[src/rtl/pc_stack.sv]
// Program counter with an integrated LIFO return-address stack for the Hack CPU.
// Supports reset/load/increment/hold, plus call (push out+1) and return (pop to out).
module pc_stack #(
    parameter int unsigned      WIDTH       = 16,
    parameter int unsigned      DEPTH       = 8,
    parameter logic [WIDTH-1:0] RESET_VALUE = '0
) (
    input  logic                       clk,
    input  logic                       rst_n,
    input  logic [WIDTH-1:0]           in,
    input  logic                       load,
    input  logic                       inc,
    input  logic                       push,
    input  logic                       pop,
    output logic [WIDTH-1:0]           out,
    output logic [$clog2(DEPTH+1)-1:0] count,
    output logic                       empty,
    output logic                       full,
    output logic                       overflow,
    output logic                       underflow
);

    localparam int unsigned CW = $clog2(DEPTH + 1);
    localparam int unsigned AW = $clog2(DEPTH);

    logic [WIDTH-1:0] stack_q [DEPTH];
    logic [WIDTH-1:0] out_q, out_d;
    logic [CW-1:0]    count_q, count_d;
    logic             ovf_q, ovf_d;
    logic             unf_q, unf_d;

    logic             empty_s, full_s;
    logic [CW-1:0]    top_pos_s;
    logic [WIDTH-1:0] top_s;
    logic [WIDTH-1:0] ret_addr_s;
    logic             wr_en_s;
    logic [AW-1:0]    wr_idx_s;

    assign empty_s    = (count_q == '0);
    assign full_s     = (count_q == CW'(DEPTH));
    assign top_pos_s  = count_q - CW'(1);
    assign top_s      = stack_q[top_pos_s[AW-1:0]];
    assign ret_addr_s = out_q + WIDTH'(1);

    // Next-state decode for address, stack pointer, error flags and stack write port
    always_comb begin
        out_d    = out_q;
        count_d  = count_q;
        ovf_d    = ovf_q;
        unf_d    = unf_q;
        wr_en_s  = 1'b0;
        wr_idx_s = count_q[AW-1:0];
        if (push && pop && !empty_s) begin
            // Return and call in one cycle: swap the top entry in place
            out_d    = top_s;
            wr_en_s  = 1'b1;
            wr_idx_s = top_pos_s[AW-1:0];
        end else begin
            if (pop && !empty_s) begin
                out_d   = top_s;
                count_d = count_q - CW'(1);
            end else begin
                if (pop) begin
                    unf_d = 1'b1;
                end else begin
                    unf_d = unf_q;
                end
                if (load) begin
                    out_d = in;
                end else if (inc) begin
                    out_d = ret_addr_s;
                end else begin
                    out_d = out_q;
                end
            end
            if (push && !full_s) begin
                wr_en_s = 1'b1;
                count_d = count_q + CW'(1);
            end else if (push) begin
                ovf_d = 1'b1;
            end else begin
                ovf_d = ovf_q;
            end
        end
    end

    // Address, occupancy and sticky error registers with synchronous reset
    always_ff @(posedge clk) begin
        if (!rst_n) begin
            out_q   <= RESET_VALUE;
            count_q <= '0;
            ovf_q   <= 1'b0;
            unf_q   <= 1'b0;
        end else begin
            out_q   <= out_d;
            count_q <= count_d;
            ovf_q   <= ovf_d;
            unf_q   <= unf_d;
        end
    end

    // Stack storage; contents are meaningless after reset so no clear is needed
    always_ff @(posedge clk) begin
        if (rst_n && wr_en_s) begin
            stack_q[wr_idx_s] <= ret_addr_s;
        end
    end

    assign out       = out_q;
    assign count     = count_q;
    assign empty     = empty_s;
    assign full      = full_s;
    assign overflow  = ovf_q;
    assign underflow = unf_q;

endmodule

[config.mk]
export PLATFORM = asap7
export DESIGN_NAME = pc_stack
export DESIGN_NICKNAME = d
export VERILOG_FILES = /design/src/rtl/pc_stack.sv
export SDC_FILE = /design/constraint.sdc
export NUM_CORES = 1
export LEC_CHECK = 0
export CAP_MARGIN = 40
export CORE_UTILIZATION = 25
export CORNER = WC
export DETAILED_ROUTE_END_ITERATION = 10
export DONT_BUFFER_PORTS = 1
export HOLD_SLACK_MARGIN = 6.0
export PLACE_DENSITY_LB_ADDON = 0.15
export SKIP_LAST_GASP = 1
export SYNTH_ARGS = -nofsm -noshare
export SYNTH_HDL_FRONTEND = slang
export SYNTH_SLANG_ARGS = --single-unit
export TNS_END_PERCENT = 5
[constraint.sdc]
# times in ps, capacitances in fF
create_clock -name clk -period 1330 [get_ports clk]
set_input_delay 66.5 -clock clk [delete_from_list [all_inputs] [get_ports clk]]
set_output_delay 66.5 -clock clk [all_outputs]
set_load 2 [all_outputs]
== Word level (Yosys, flattened, before mapping) ==
Memories as Yosys holds them, arrays and structs flattened.
Cells that the tools add are included.

* $add $sub $neg: 3
* Equal/unequal tests: 1
* Multiplexer cells: 11
* Bitwise gates (word level): 3
* Reduce and logical (&&, ||, !) cells: 13

{| class="wikitable"
|+ Operators with widths
! kind !! number
|-
| $mux 16 || 4
|-
| $add 16x1->16 const B || 1
|-
| $mux 4 || 2
|-
| $reduce_and 3->1 || 2
|-
| $logic_and 1x1->1 || 5
|-
| $add 4x1->4 const B || 1
|-
| $eq 4x4->1 const B || 1
|-
| $logic_not 4->1 || 1
|-
| $mux 1 || 4
|-
| $reduce_bool 4->1 || 1
|-
| $sub 4x1->4 const B || 1
|-
| $mux 3 || 1
|-
| $not 1->1 || 3
|-
| $logic_not 1->1 || 2
|-
| $reduce_and 2->1 || 1
|-
| $reduce_bool 2->1 || 1
|}

* Flip-flop bits (word level): 22
* Bits in writable memories: 128
* Bits of input ports: 22
* Memories kept: 1

{| class="wikitable"
|+ Memories
! memory !! depth !! bits a word !! read ports !! clocked after Yosys merged registers in !! write ports !! line !! text
|-
| stack_q || 8 || 16 || 1 || 0 || 1 || 26 || <nowiki>logic [WIDTH-1:0] stack_q [DEPTH];</nowiki>
|}

== Longest topological paths before layout ==
Gate-level depths: netlist of run 1.

* Word-level depth: 8
* Mapped depth: 9
* Gate-level depth less buffers: 6

== Worst setup path after synthesis of run 1 ==
Ideal clock, no wire load.

* Kind: register to register
* From: register out_q[2], in the netlist out[2]
* To: register out_q[11], in the netlist out[11]
* Library setup time: 8.2 ps
* Data arrival time: 516.8 ps
* Path slack: 805.0 ps
* Cell stages (with the launch flop): 9
* Buffers on the path: 2
* Clock period less this slack: 525.0 ps
* Path through: DFFHQNx1 -> OR5x1 -> BUFx6f -> OR4x2 -> OR3x1 -> XNOR2x1 -> OR3x1 -> AO32x1 -> BUFx3

* Cells in the longest elaborated chain, start to end: 5

{| class="wikitable"
|+ RTL lines
! element !! line !! text
|-
| from (decl) || 27 || <nowiki>logic [WIDTH-1:0] out_q, out_d;</nowiki>
|-
| from (signal assigned) || 95 || <nowiki>out_q <= out_d;</nowiki>
|-
| $add 16x1->16 || 43 || <nowiki>assign ret_addr_s = out_q + WIDTH'(1);</nowiki>
|-
| $mux 16 || 70 || <nowiki>end else if (inc) begin</nowiki>
|-
| $mux 16 || 68 || <nowiki>if (load) begin</nowiki>
|-
| $mux 16 || 59 || <nowiki>if (pop && !empty_s) begin</nowiki>
|-
| $mux 16 || 53 || <nowiki>if (push && pop && !empty_s) begin</nowiki>
|}

Every way passes these cells. The select of a mux whose other input is x is not followed.
A chain may end at the register's enable or synchronous reset.

== Worst setup path after layout of run 1 ==
* From: register count_q[1], in the netlist count[1]
* To: memory stack_q[5][15]

* Cells in the longest elaborated chain, start to end: 8

{| class="wikitable"
|+ RTL lines
! element !! line !! text
|-
| from (decl) || 28 || <nowiki>logic [CW-1:0] count_q, count_d;</nowiki>
|-
| from (signal assigned) || 96 || <nowiki>count_q <= count_d;</nowiki>
|-
| $eq 4x4->1 || 40 || <nowiki>assign full_s = (count_q == CW'(DEPTH));</nowiki>
|-
| $logic_not 1->1 || 76 || <nowiki>if (push && !full_s) begin</nowiki>
|-
| $logic_and 1x1->1 || 76 ||
|-
| $mux 1 || 76 ||
|-
| $mux 1 || 53 ||
|-
| $logic_and 1x1->1 || 104 || <nowiki>if (rst_n && wr_en_s) begin</nowiki>
|-
| $mux 1 || 104 ||
|-
| $mux 1 (implied by the code) || 105 || <nowiki>stack_q[wr_idx_s] <= ret_addr_s;</nowiki>
|-
| to (decl) || 26 ||
|}

Parallel ways exist; a longest one is shown, timed or not.

==> metrics.md, run 1 <==
| Metric | Value |
|---|---|
| Status | finished, final reports clean |
| Wire length on M4 | roughly 150 um |
| Worst slew pin tran | 262.1 ps |
| CP max FO | 30 |
| Clock Skew | about 8.6 ps |
| Crit Path Class | reg -> reg |
| Number of buffers added for setup after CTS | 0 |
| Final hold vios | 0 |
| Initial Util | between 20% and 30% |
| Final period util | approximately 64% |
| Flops & latches, synth | 150 |
| Layout Nets | 830 |
| CTS tree | built |
| Wl on M2 | around 1400 um |
| Pwr/cell area | around 5200 nW/um2 |
| Synth area leader | DFFHQNx1 |
| Share of layout cells above drive strength 1 | between 40 and 50% |
| Final setup viols | 0 |
| Routed vias | 7518 |
| Reg area | about 44 um2 |
| Filler Cells Inserted | 1895 |
| Wire length on M3 | around 1400 um |
| Main area contributors after synthesis | DFFHQNx1, OA21x2, NAND2x1 |
| Finished Layout Cells | 972 |
| RSZ-0062 raised after global routing | no |
| Buffers added on ports | 0 |
| Vias in the first global route | ~6500 |
| Root Buffer | BUFx4 |
| H-Tree Depth | 4 |
| Area Growth Syn to Fin | 6.585% |
| Ys Warns | 1 |
| DRT antenna net count | 0 |
| DR iter-0 viols | approximately 170 |
| Syn_area_per_cell | roughly 0.13 um2 |
| # IOs | 46 |
| Seq/Total Area, Yosys | 40.23% |
| Maximum vdd drop | between 1 and 1.5 mV |
| Mapped Area | about 110 um2 |
| Post-synth ARST share | 0% |
| DRC violation count after routing | 0 |
| Critical Path RT | between 1000 and 1500 ps |
| Mapped Nets | around 840 |
| # diodes | 0 |
| Max-cap violations | 0 |
| First-pass GRT wire length | between 4000 and 5000 um |
| GRT Residual Overflow | 0 |
| Hpwl dp | 1941 um |
| Overall power | ~0.0006 W |
| Multi-input gate area | between 50 and 60 um2 |
| TritonRoute pass-1 iters | 3 |
| Relative slew margins | roughly 18% |
| GR Util All Layers | roughly 6.8% |
| Deepest clock path buffer count | 2 |
| Drt wl/cell | between 3 and 4 um |
| Post-Syn Instances | 821 |
| Largest net degree at the start of global routing | 33 |
| Fin crit period | 852.7 ps |
| Total CTS buffers | 17 |
| CP Launch Type | register |
| Vias per std cell | slightly below 8 |
| Library cells used by synthesis | 38 |
| Total core area | ~430 um2 |
| Ys flop type | DFFHQNx1 |
| RD Place Congestion | between 0.5 and 0.6 |
| Slew Limit Fails | 0 |
| Post-Route WL | 2965 um |
| Placed insts | between 900 and 1000 |
| Clock tree sinks | 150 |
| Commonest non-fill, non-tap cell in the layout | DFFHQNx1 |
| Synth top area share | roughly 40% |
| Commonest non-fill, non-tap cells in the layout | DFFHQNx1, OA21x2, NAND2x1 |
| LEAKAGE | between 1000 and 1500 nW |
| Min-Delay Path Class | in -> reg |
| Die W | between 20 and 25 um |
| CP arrival | about 960 ps |
| Die H | about 23 um |
| Worst-path clk slew | approximately 23 ps |
| FMAX | 1173 MHz |
| Critical Path End Type | register |
| Total die area | roughly 520 um2 |
| Clk Latency, worst-skew pair | 127 ps |
| Row cnt | 76 |
| Setup tns final | 0 ps |
==> path summary, 6_finish.rpt <==
kind,to,slack [ps],startpoint,depth (start not counted)
hold / removal,out[2]$_SDFFE_PN0P_,12,in[2],4
hold reg to reg,stack_q[4][2]$_DFFE_PP_,95,stack_q[4][2]$_DFFE_PP_,2
setup reg to reg,stack_q[5][15]$_DFFE_PP_,477,count[1]$_SDFFE_PN0P_,7
setup / recovery,stack_q[5][15]$_DFFE_PP_,477,count[1]$_SDFFE_PN0P_,7
==> cell type report <==
type	instances	share of cell area, %
Multi-Input combinational cell	574	50.29
Tap cell	152	3.825
Sequential cell	150	37.78
Timing Repair Buffer	35	2.202
Clock inverter	8	0.6039
Clock buffer	23	4.139
Inverter	30	1.158
==> registers in the layout, indices dropped and copies added (netlist names) <==
| name | count |
|---|---|
| stack_q | 128 |
| out | 16 |
| count | 4 |
| overflow | 1 |
| underflow | 1 |
==> routing by layer <==
metal | up-vias | share of wire (%) | global-route usage (%)
M5 | 0 | 2.0 | 1.456
M3 | 292 | 46 | 12.74
M6 | 0 | 0 | 0
M1 | 2813 | - | -
M2 | 4361 | 47 | 17.03
M7 | - | 0 | 0
M4 | 52 | 5.1 | 1.809
==> power breakdown <==
group	internal [W]	switching (W)
clock	0.0000617	0.0000428
sequential	0.000195	0.0000380
combinational	0.000141	0.000119
total	0.000397	0.000200
==> cell usage after synthesis (7+ instances only) <==
| cell | n |
|---|---|
| AND3x1 | 16 |
| INVx1 | 29 |
| AO21x1 | 67 |
| OA22x2 | 9 |
| AOI211x1 | 7 |
| XNOR2x2 | 15 |
| OA211x2 | 18 |
| OA222x2 | 13 |
| OR3x1 | 24 |
| NAND2x1 | 127 |
| AND2x2 | 57 |
| BUFx2 | 57 |
| OAI21x1 | 7 |
| OA21x2 | 133 |
| DFFHQNx1 | 150 |
| OR4x1 | 7 |
| NOR2x1 | 27 |
==> worst max-delay path: stages, from the launching register on <==
cell and delay (ps):
DFFHQNx2 118, BUFx2 124, INVx2 95, NAND2x1 147
OA21x2 75, OR3x1 81, BUFx2 112, OA21x2 63
==> logic make-up (layout without fill, tap and decap cells) <==
kind of cell / Yosys count / count (layout) / share of synthesized area, %
AOI/OAI and AO/OA: 280 / 280 / 28.22
and+or+nand+nor: 277 / 277 / 22.82
DFF: 150 / 150 / 40.23
buffers and inverters: 97 / 96 / 6.209
xor gates and xnor gates: 17 / 17 / 2.521
==> what timing repair did <==
item / in CTS / in global routing
hold buffers: 19 / 1
gates resized for setup: 0 / 0
endpoints found under the hold margin: 22 / 1
==> stage by stage <==
stage / cell area (um2) / setup slack [ps] / util, % / hold WS (ps)
after floorplan: 108.7 / 805.0 / - / 87.78
after global placement: 108.9 / 491.9 / 25.53 / 75.12
after detailed placement: 108.9 / 481.2 / 25.53 / 74.46
after CTS: 115.8 / 473.2 / 27.15 / 6.878
after global routing: 115.9 / 438.4 / 27.16 / 6.715
final: 115.9 / 477.3 / 27.16 / 12.47
No activity file was read; power rests on OpenSTA's default activity.
==> run 2, diff against run 1 <==
Clock period 1330 ps to 840 ps, I/O delays scaled along.
==> metrics.md, run 2 (synthesis gave the netlist of run 1 again) <==
| Metric | Value |
|---|---|
| Root Buffer | BUFx4 (unchanged) |
| Die H | 22.85 um (unchanged) |
| Post-Route WL | 2922 um (was 2965 um) |
| Clk Latency, worst-skew pair | 127 ps (about the same) |
| Relative slew margins | 21.98% (was 18.10%) |
| Worst-path clk slew | 24 ps (was 23 ps) |
| Logic gate share of total power | 44.0% (was 43.5%) |
| Total CTS buffers | 17 (unchanged) |
| First-pass GRT wire length | 4214 um (was 4211 um) |
| Drt wl/cell | 2.946 um (was 3.050 um) |
| Vias in the first global route | 6587 (was 6473) |
| Initial Util | 25.49% (unchanged) |
| Sw Share | 33.24% (was 33.44%) |
| FMAX | 1546 MHz (was 1173 MHz) |
| Switch Pwr | 0.0003160 W (was 0.0002003 W) |
| Pwr/cell area | 8093 nW/um2 (was 5169 nW/um2) |
| Clock power frac | 17.4% (was 17.5%) |
| # IOs | 46 (unchanged) |
| Die W | 22.85 um (unchanged) |
| Final period util | 77.03% (was 64.11%) |
| Final setup viols | 0 (unchanged) |
| Max Used Layer | M5 (unchanged) |
| CP arrival | 751 ps (was 955 ps) |
| RD Place Congestion | 0.5314 (was 0.5415) |
| Hold Path Stages | 2 (was 4) |
| Seq pwr share | 38.6% (was 39.0%) |
| R2R depth | 8 (was 7) |
| Vias per std cell | 7.587 (was 7.735) |
| Maximum vdd drop | 2.627 mV (was 1.161 mV) |
| Slew Limit Fails | 0 (unchanged) |
| H-Tree Depth | 4 (unchanged) |
| Wire length on M3 | 1365 um (was 1353 um) |
| Largest net degree at the start of global routing | 41 (was 33) |
| CTS tree | built (unchanged) |
| Area Growth Syn to Fin | 8.032% (was 6.585%) |
| Setup tns final | 0 ps (unchanged) |
| Max-cap violations | 0 (unchanged) |
| Clock tree sinks | 150 (unchanged) |
| Final hold vios | 0 (unchanged) |
| Min-Delay Path Class | in -> reg (unchanged) |
| Hpwl dp | 1945 um (was 1941 um) |
| Commonest non-fill, non-tap cell in the layout | DFFHQNx1 (unchanged) |
| Int Power | 0.0006333 W (was 0.0003974 W) |
| Setup Slack @ Placement | 195.8 ps (was 481.2 ps) |
| Reg with most FFs | stack_q (unchanged) |
| Worst slew pin tran | 249.7 ps (was 262.1 ps) |
| Total core area | 426.6 um2 (unchanged) |
| Max reg flops | 128 (unchanged) |
| Number of buffers added for setup after CTS | 0 (unchanged) |
| CP Launch Type | register (unchanged) |
| Critical Path RT | 944 ps (was 1433 ps) |
| Buffers added on ports | 0 (unchanged) |
| Wire length on M4 | 142 um (was 150 um) |
| LEAKAGE | 1366 nW (was 1337 nW) |
| Layout Nets | 851 (was 830) |
| Crit Path Class | reg -> reg (unchanged) |
| Final Hold Slack | 12.58 ps (was 12.47 ps) |
| Fin crit period | 647.0 ps (was 852.7 ps) |
| # diodes | 0 (unchanged) |
| Total die area | 522.3 um2 (unchanged) |
| DRC violation count after routing | 0 (unchanged) |
| Share of layout cells above drive strength 1 | 41.79% (was 40.37%) |
| Worst R2R Setup Slack | 193 ps (was 477 ps) |
| CP max FO | 40 (was 30) |
| Clock Skew | 8.897 ps (was 8.557 ps) |
| Worst setup margin | 193.0 ps (was 477.3 ps) |
| Commonest non-fill, non-tap cells in the layout | DFFHQNx1, OA21x2, NAND2x1 (unchanged) |
| GRT Residual Overflow | 0 (unchanged) |
| Critical Path End Type | register (unchanged) |
| DRT antenna net count | 0 (unchanged) |
| RSZ-0062 raised after global routing | no (unchanged) |
| Routed vias | 7526 (was 7518) |
| Row cnt | 76 (unchanged) |
| Status | finished, final reports clean (unchanged) |
| TritonRoute pass-1 iters | 4 (was 3) |
| GR Util All Layers | 6.710% (was 6.774%) |
| DR iter-0 viols | 111 (was 174) |
| Wl on M2 | 1358 um (was 1402 um) |
| Deepest clock path buffer count | 2 (unchanged) |
==> run 2: final timing paths <==
path,startpoint,to
setup / recovery,count[1]$_SDFFE_PN0P_,stack_q[0][1]$_DFFE_PP_
hold / removal,rst_n,count[3]$_SDFFE_PN0P_
setup reg to reg,count[1]$_SDFFE_PN0P_,stack_q[0][1]$_DFFE_PP_
hold reg to reg,out[4]$_SDFFE_PN0P_,out[4]$_SDFFE_PN0P_
==> run 2: stage by stage <==
stage          utilization, %  instances  power (W)  cell area (um2)
3_5_place_dp            25.63        925  0.0007857            109.3
2_1_floorplan               -        821  0.0007326            108.7
5_1_grt                 27.53        992  0.0009885            117.5
3_3_place_gp            25.63        925  0.0007876            109.3
4_1_cts                 27.53        992  0.0009585            117.5
6_report                27.53        992  0.0009506            117.5
==> run 2: final cells by class <==
| cell class | instances | area, um2 |
|---|---|---|
| Fill cell | 1912 | 309.2 |
| Multi-Input combinational cell | 574 | 58.28 |
| Sequential cell | 150 | 43.78 |
| Clock buffer | 22 | 4.724 |
| Tap cell | 152 | 4.432 |
| Timing Repair Buffer | 56 | 4.184 |
| Inverter | 30 | 1.341 |
| Clock inverter | 8 | 0.7144 |
==> run 2: critical path, stage by stage (launching register included) <==
cell and delay [ps]:
DFFHQNx2 93, BUFx3 82, AND2x2 73, OA211x2 53, OR3x1 60, OR3x1 97, BUFx3 82, NAND2x1 31
OA21x2 35
==> run 2: per-layer routing <==
layer | global-route usage, % | vias to the layer above
M1 | - | 2854
M2 | 16.82 | 4341
M3 | 12.76 | 285
M4 | 1.662 | 46
M5 | 1.426 | 0
M6 | 0 | 0
M7 | 0 | -
==> run 2: what timing repair did <==
item                                    in CTS  in global routing
hold buffers                                37                  0
endpoints found under the setup margin       0                  0
hold endpoints to repair                    30                  0
gates resized for setup                      0                  0
==> run 2: power groups by stage <==
stage,clock network (W),logic (W),registers (W)
floorplan,0,0.000371,0.000362
global placement,0,0.000413,0.000375
detailed placement,0,0.000414,0.000372
CTS,0.000169,0.000423,0.000367
global route,0.000174,0.000442,0.000372
finish,0.000165,0.000419,0.000366
==> run 3, diff against run 2 <==
Clock period 840 ps to 680 ps, I/O delays scaled along.
==> metrics.md, run 3 (synthesis gave the netlist of run 1 again) <==
| Metric | Value |
|---|---|
| Relative slew margins | 25.98% (was 21.98%) |
| Area Growth Syn to Fin | 9.468% (was 8.032%) |
| Post-route cell area | 119.0 um2 (was 117.5 um2) |
| Max reg flops | 128 (unchanged) |
| Drt wl/cell | 2.991 um (was 2.946 um) |
| RD Place Congestion | 0.5486 (was 0.5314) |
| Placed cell areas | 110.2 um2 (was 109.3 um2) |
| LEAKAGE | 1400 nW (was 1366 nW) |
| R2R depth | 10 (was 8) |
| Crit Path Class | reg -> reg (unchanged) |
| DR iter-0 viols | 138 (was 111) |
| Share of layout cells above drive strength 1 | 43.01% (was 41.79%) |
| H-Tree Depth | 4 (unchanged) |
| GR Util All Layers | 6.970% (was 6.710%) |
| CTS tree | built (unchanged) |
| CP arrival | 701 ps (was 751 ps) |
| Critical Path RT | 788 ps (was 944 ps) |
| Maximum vdd drop | 2.606 mV (was 2.627 mV) |
| Final setup viols | 0 (unchanged) |
| DRT antenna net count | 0 (unchanged) |
| Post-CTS Resized | 0 (unchanged) |
| Worst R2R Setup Slack | 87 ps (was 193 ps) |
| FMAX | 1687 MHz (was 1546 MHz) |
| Commonest non-fill, non-tap cell in the layout | DFFHQNx1 (unchanged) |
| GRT Residual Overflow | 0 (unchanged) |
| Setup Slack @ Placement | 112.3 ps (was 195.8 ps) |
| Die H | 22.85 um (unchanged) |
| TritonRoute pass-1 iters | 4 (unchanged) |
| Final period util | 87.16% (was 77.03%) |
| Routed vias | 7774 (was 7526) |
| Reg2reg start | count[0]$_SDFFE_PN0P_ (was count[1]$_SDFFE_PN0P_) |
| Worst-path clk slew | 23 ps (was 24 ps) |
| Number of buffers added for setup after CTS | 0 (unchanged) |
| Worst setup margin | 87.30 ps (was 193.0 ps) |
| Vias in the first global route | 6869 (was 6587) |
| Reg with most FFs | stack_q (unchanged) |
| Max-cap violations | 0 (unchanged) |
| # IOs | 46 (unchanged) |
| Final hold vios | 0 (unchanged) |
| CP max FO | 39 (was 40) |
| Row cnt | 76 (unchanged) |
| Vias per std cell | 7.697 (was 7.587) |
| Die W | 22.85 um (unchanged) |
| Fin crit period | 592.7 ps (was 647.0 ps) |
| Buffers added on ports | 0 (unchanged) |
| Setup tns final | 0 ps (unchanged) |
| Largest net degree at the start of global routing | 40 (was 41) |
| Critical Path End Type | register (unchanged) |
| Total core area | 426.6 um2 (unchanged) |
| Initial Util | 25.49% (unchanged) |
| Hold Path Stages | 4 (was 2) |
| Reg2Reg Capture Point | out[4]$_SDFFE_PN0P_ (was stack_q[0][1]$_DFFE_PP_) |
| Clock tree sinks | 150 (unchanged) |
| DRC violation count after routing | 0 (unchanged) |
| Layout Nets | 869 (was 851) |
| Total CTS buffers | 17 (unchanged) |
| Hold_sp | inc (was rst_n) |
| First-pass GRT wire length | 4361 um (was 4214 um) |
| Hpwl dp | 2017 um (was 1945 um) |
| Status | finished, final reports clean (unchanged) |
| CP Launch Type | register (unchanged) |
| Post-Route WL | 3021 um (was 2922 um) |
| Hold Path Sink | out[3]$_SDFFE_PN0P_ (was count[3]$_SDFFE_PN0P_) |
| Clk Latency, worst-skew pair | 128 ps (was 127 ps) |
| Deepest clock path buffer count | 2 (unchanged) |
| RSZ-0062 raised after global routing | no (unchanged) |
| Clock Skew | 7.729 ps (was 8.897 ps) |
| Commonest non-fill, non-tap cells in the layout | DFFHQNx1, OA21x2, NAND2x1 (unchanged) |
| Pwr/cell area | 9976 nW/um2 (was 8093 nW/um2) |
| Min-Delay Path Class | in -> reg (unchanged) |
| Root Buffer | BUFx4 (unchanged) |
| # diodes | 0 (unchanged) |
| Worst slew pin tran | 236.9 ps (was 249.7 ps) |
| Hold_buf cts | 47 (was 37) |
| Slew Limit Fails | 0 (unchanged) |
| Total die area | 522.3 um2 (unchanged) |
## run 3: cell count changes in the layout (fill, tap and decap cells not counted), sizes merged
cell,delta
BUF,+21
INV,-3
## run 3: per-stage QoR
step	std cells	utilization (%)	power, W	hold WS [ps]
after floorplan	821	-	0.0009046	58.04
after global placement	932	25.82	0.0009826	42.12
after detailed placement	932	25.82	0.0009796	42.58
after CTS	1009	27.88	0.001194	6.793
after global routing	1010	27.90	0.001231	7.410
final	1010	27.90	0.001187	16.76
## run 3: layout make-up
class	instances	area, um2
tap	152	4.432
fill	1927	307.6
sequential	150	43.78
clock buffer	25	4.986
clock inverter	5	0.3645
inverter	30	1.341
multi-input combinational	574	58.28
timing repair buffer	74	5.832
## run 3: routing by layer
metal	GRT usage, %	vias up	wire length (um)
M1	-	2890	-
M2	17.08	4529	1377
M3	13.08	298	1396
M4	2.301	55	183
M5	1.571	2	61
M6	0	0	1
M7	0	-	0
## run 3: power by group
group / internal [W] / leakage, nW / switching, W
Clock: 0.000121 / 107 / 0.0000812
Combinational: 0.000287 / 816 / 0.000247
Sequential: 0.000382 / 477 / 0.0000681
## run 3: worst max path at each step
stage          depth (start not counted)                  start                       to  slack [ps]
3_3_place_gp                           7  count[2]$_SDFFE_PN0P_  stack_q[6][0]$_DFFE_PP_         110
6_report                              10  count[0]$_SDFFE_PN0P_      out[4]$_SDFFE_PN0P_          87
5_1_grt                               10  count[0]$_SDFFE_PN0P_      out[4]$_SDFFE_PN0P_          58
3_5_place_dp                           7  count[2]$_SDFFE_PN0P_  stack_q[6][1]$_DFFE_PP_         112
4_1_cts                               10  count[0]$_SDFFE_PN0P_      out[4]$_SDFFE_PN0P_          83
2_1_floorplan                          8    out[2]$_SDFFE_PN0P_     out[11]$_SDFFE_PN0P_         155
## run 3: critical path, cell delays in order (launching register included)
cell,delay [ps]
DFFHQNx2,98
BUFx6f,55
INVx1,31
BUFx2,70
NAND2x1,67
OA222x2,69
AO21x1,38
AO32x1,46
BUFx2,30
AOI211x1,19
BUFx2,35
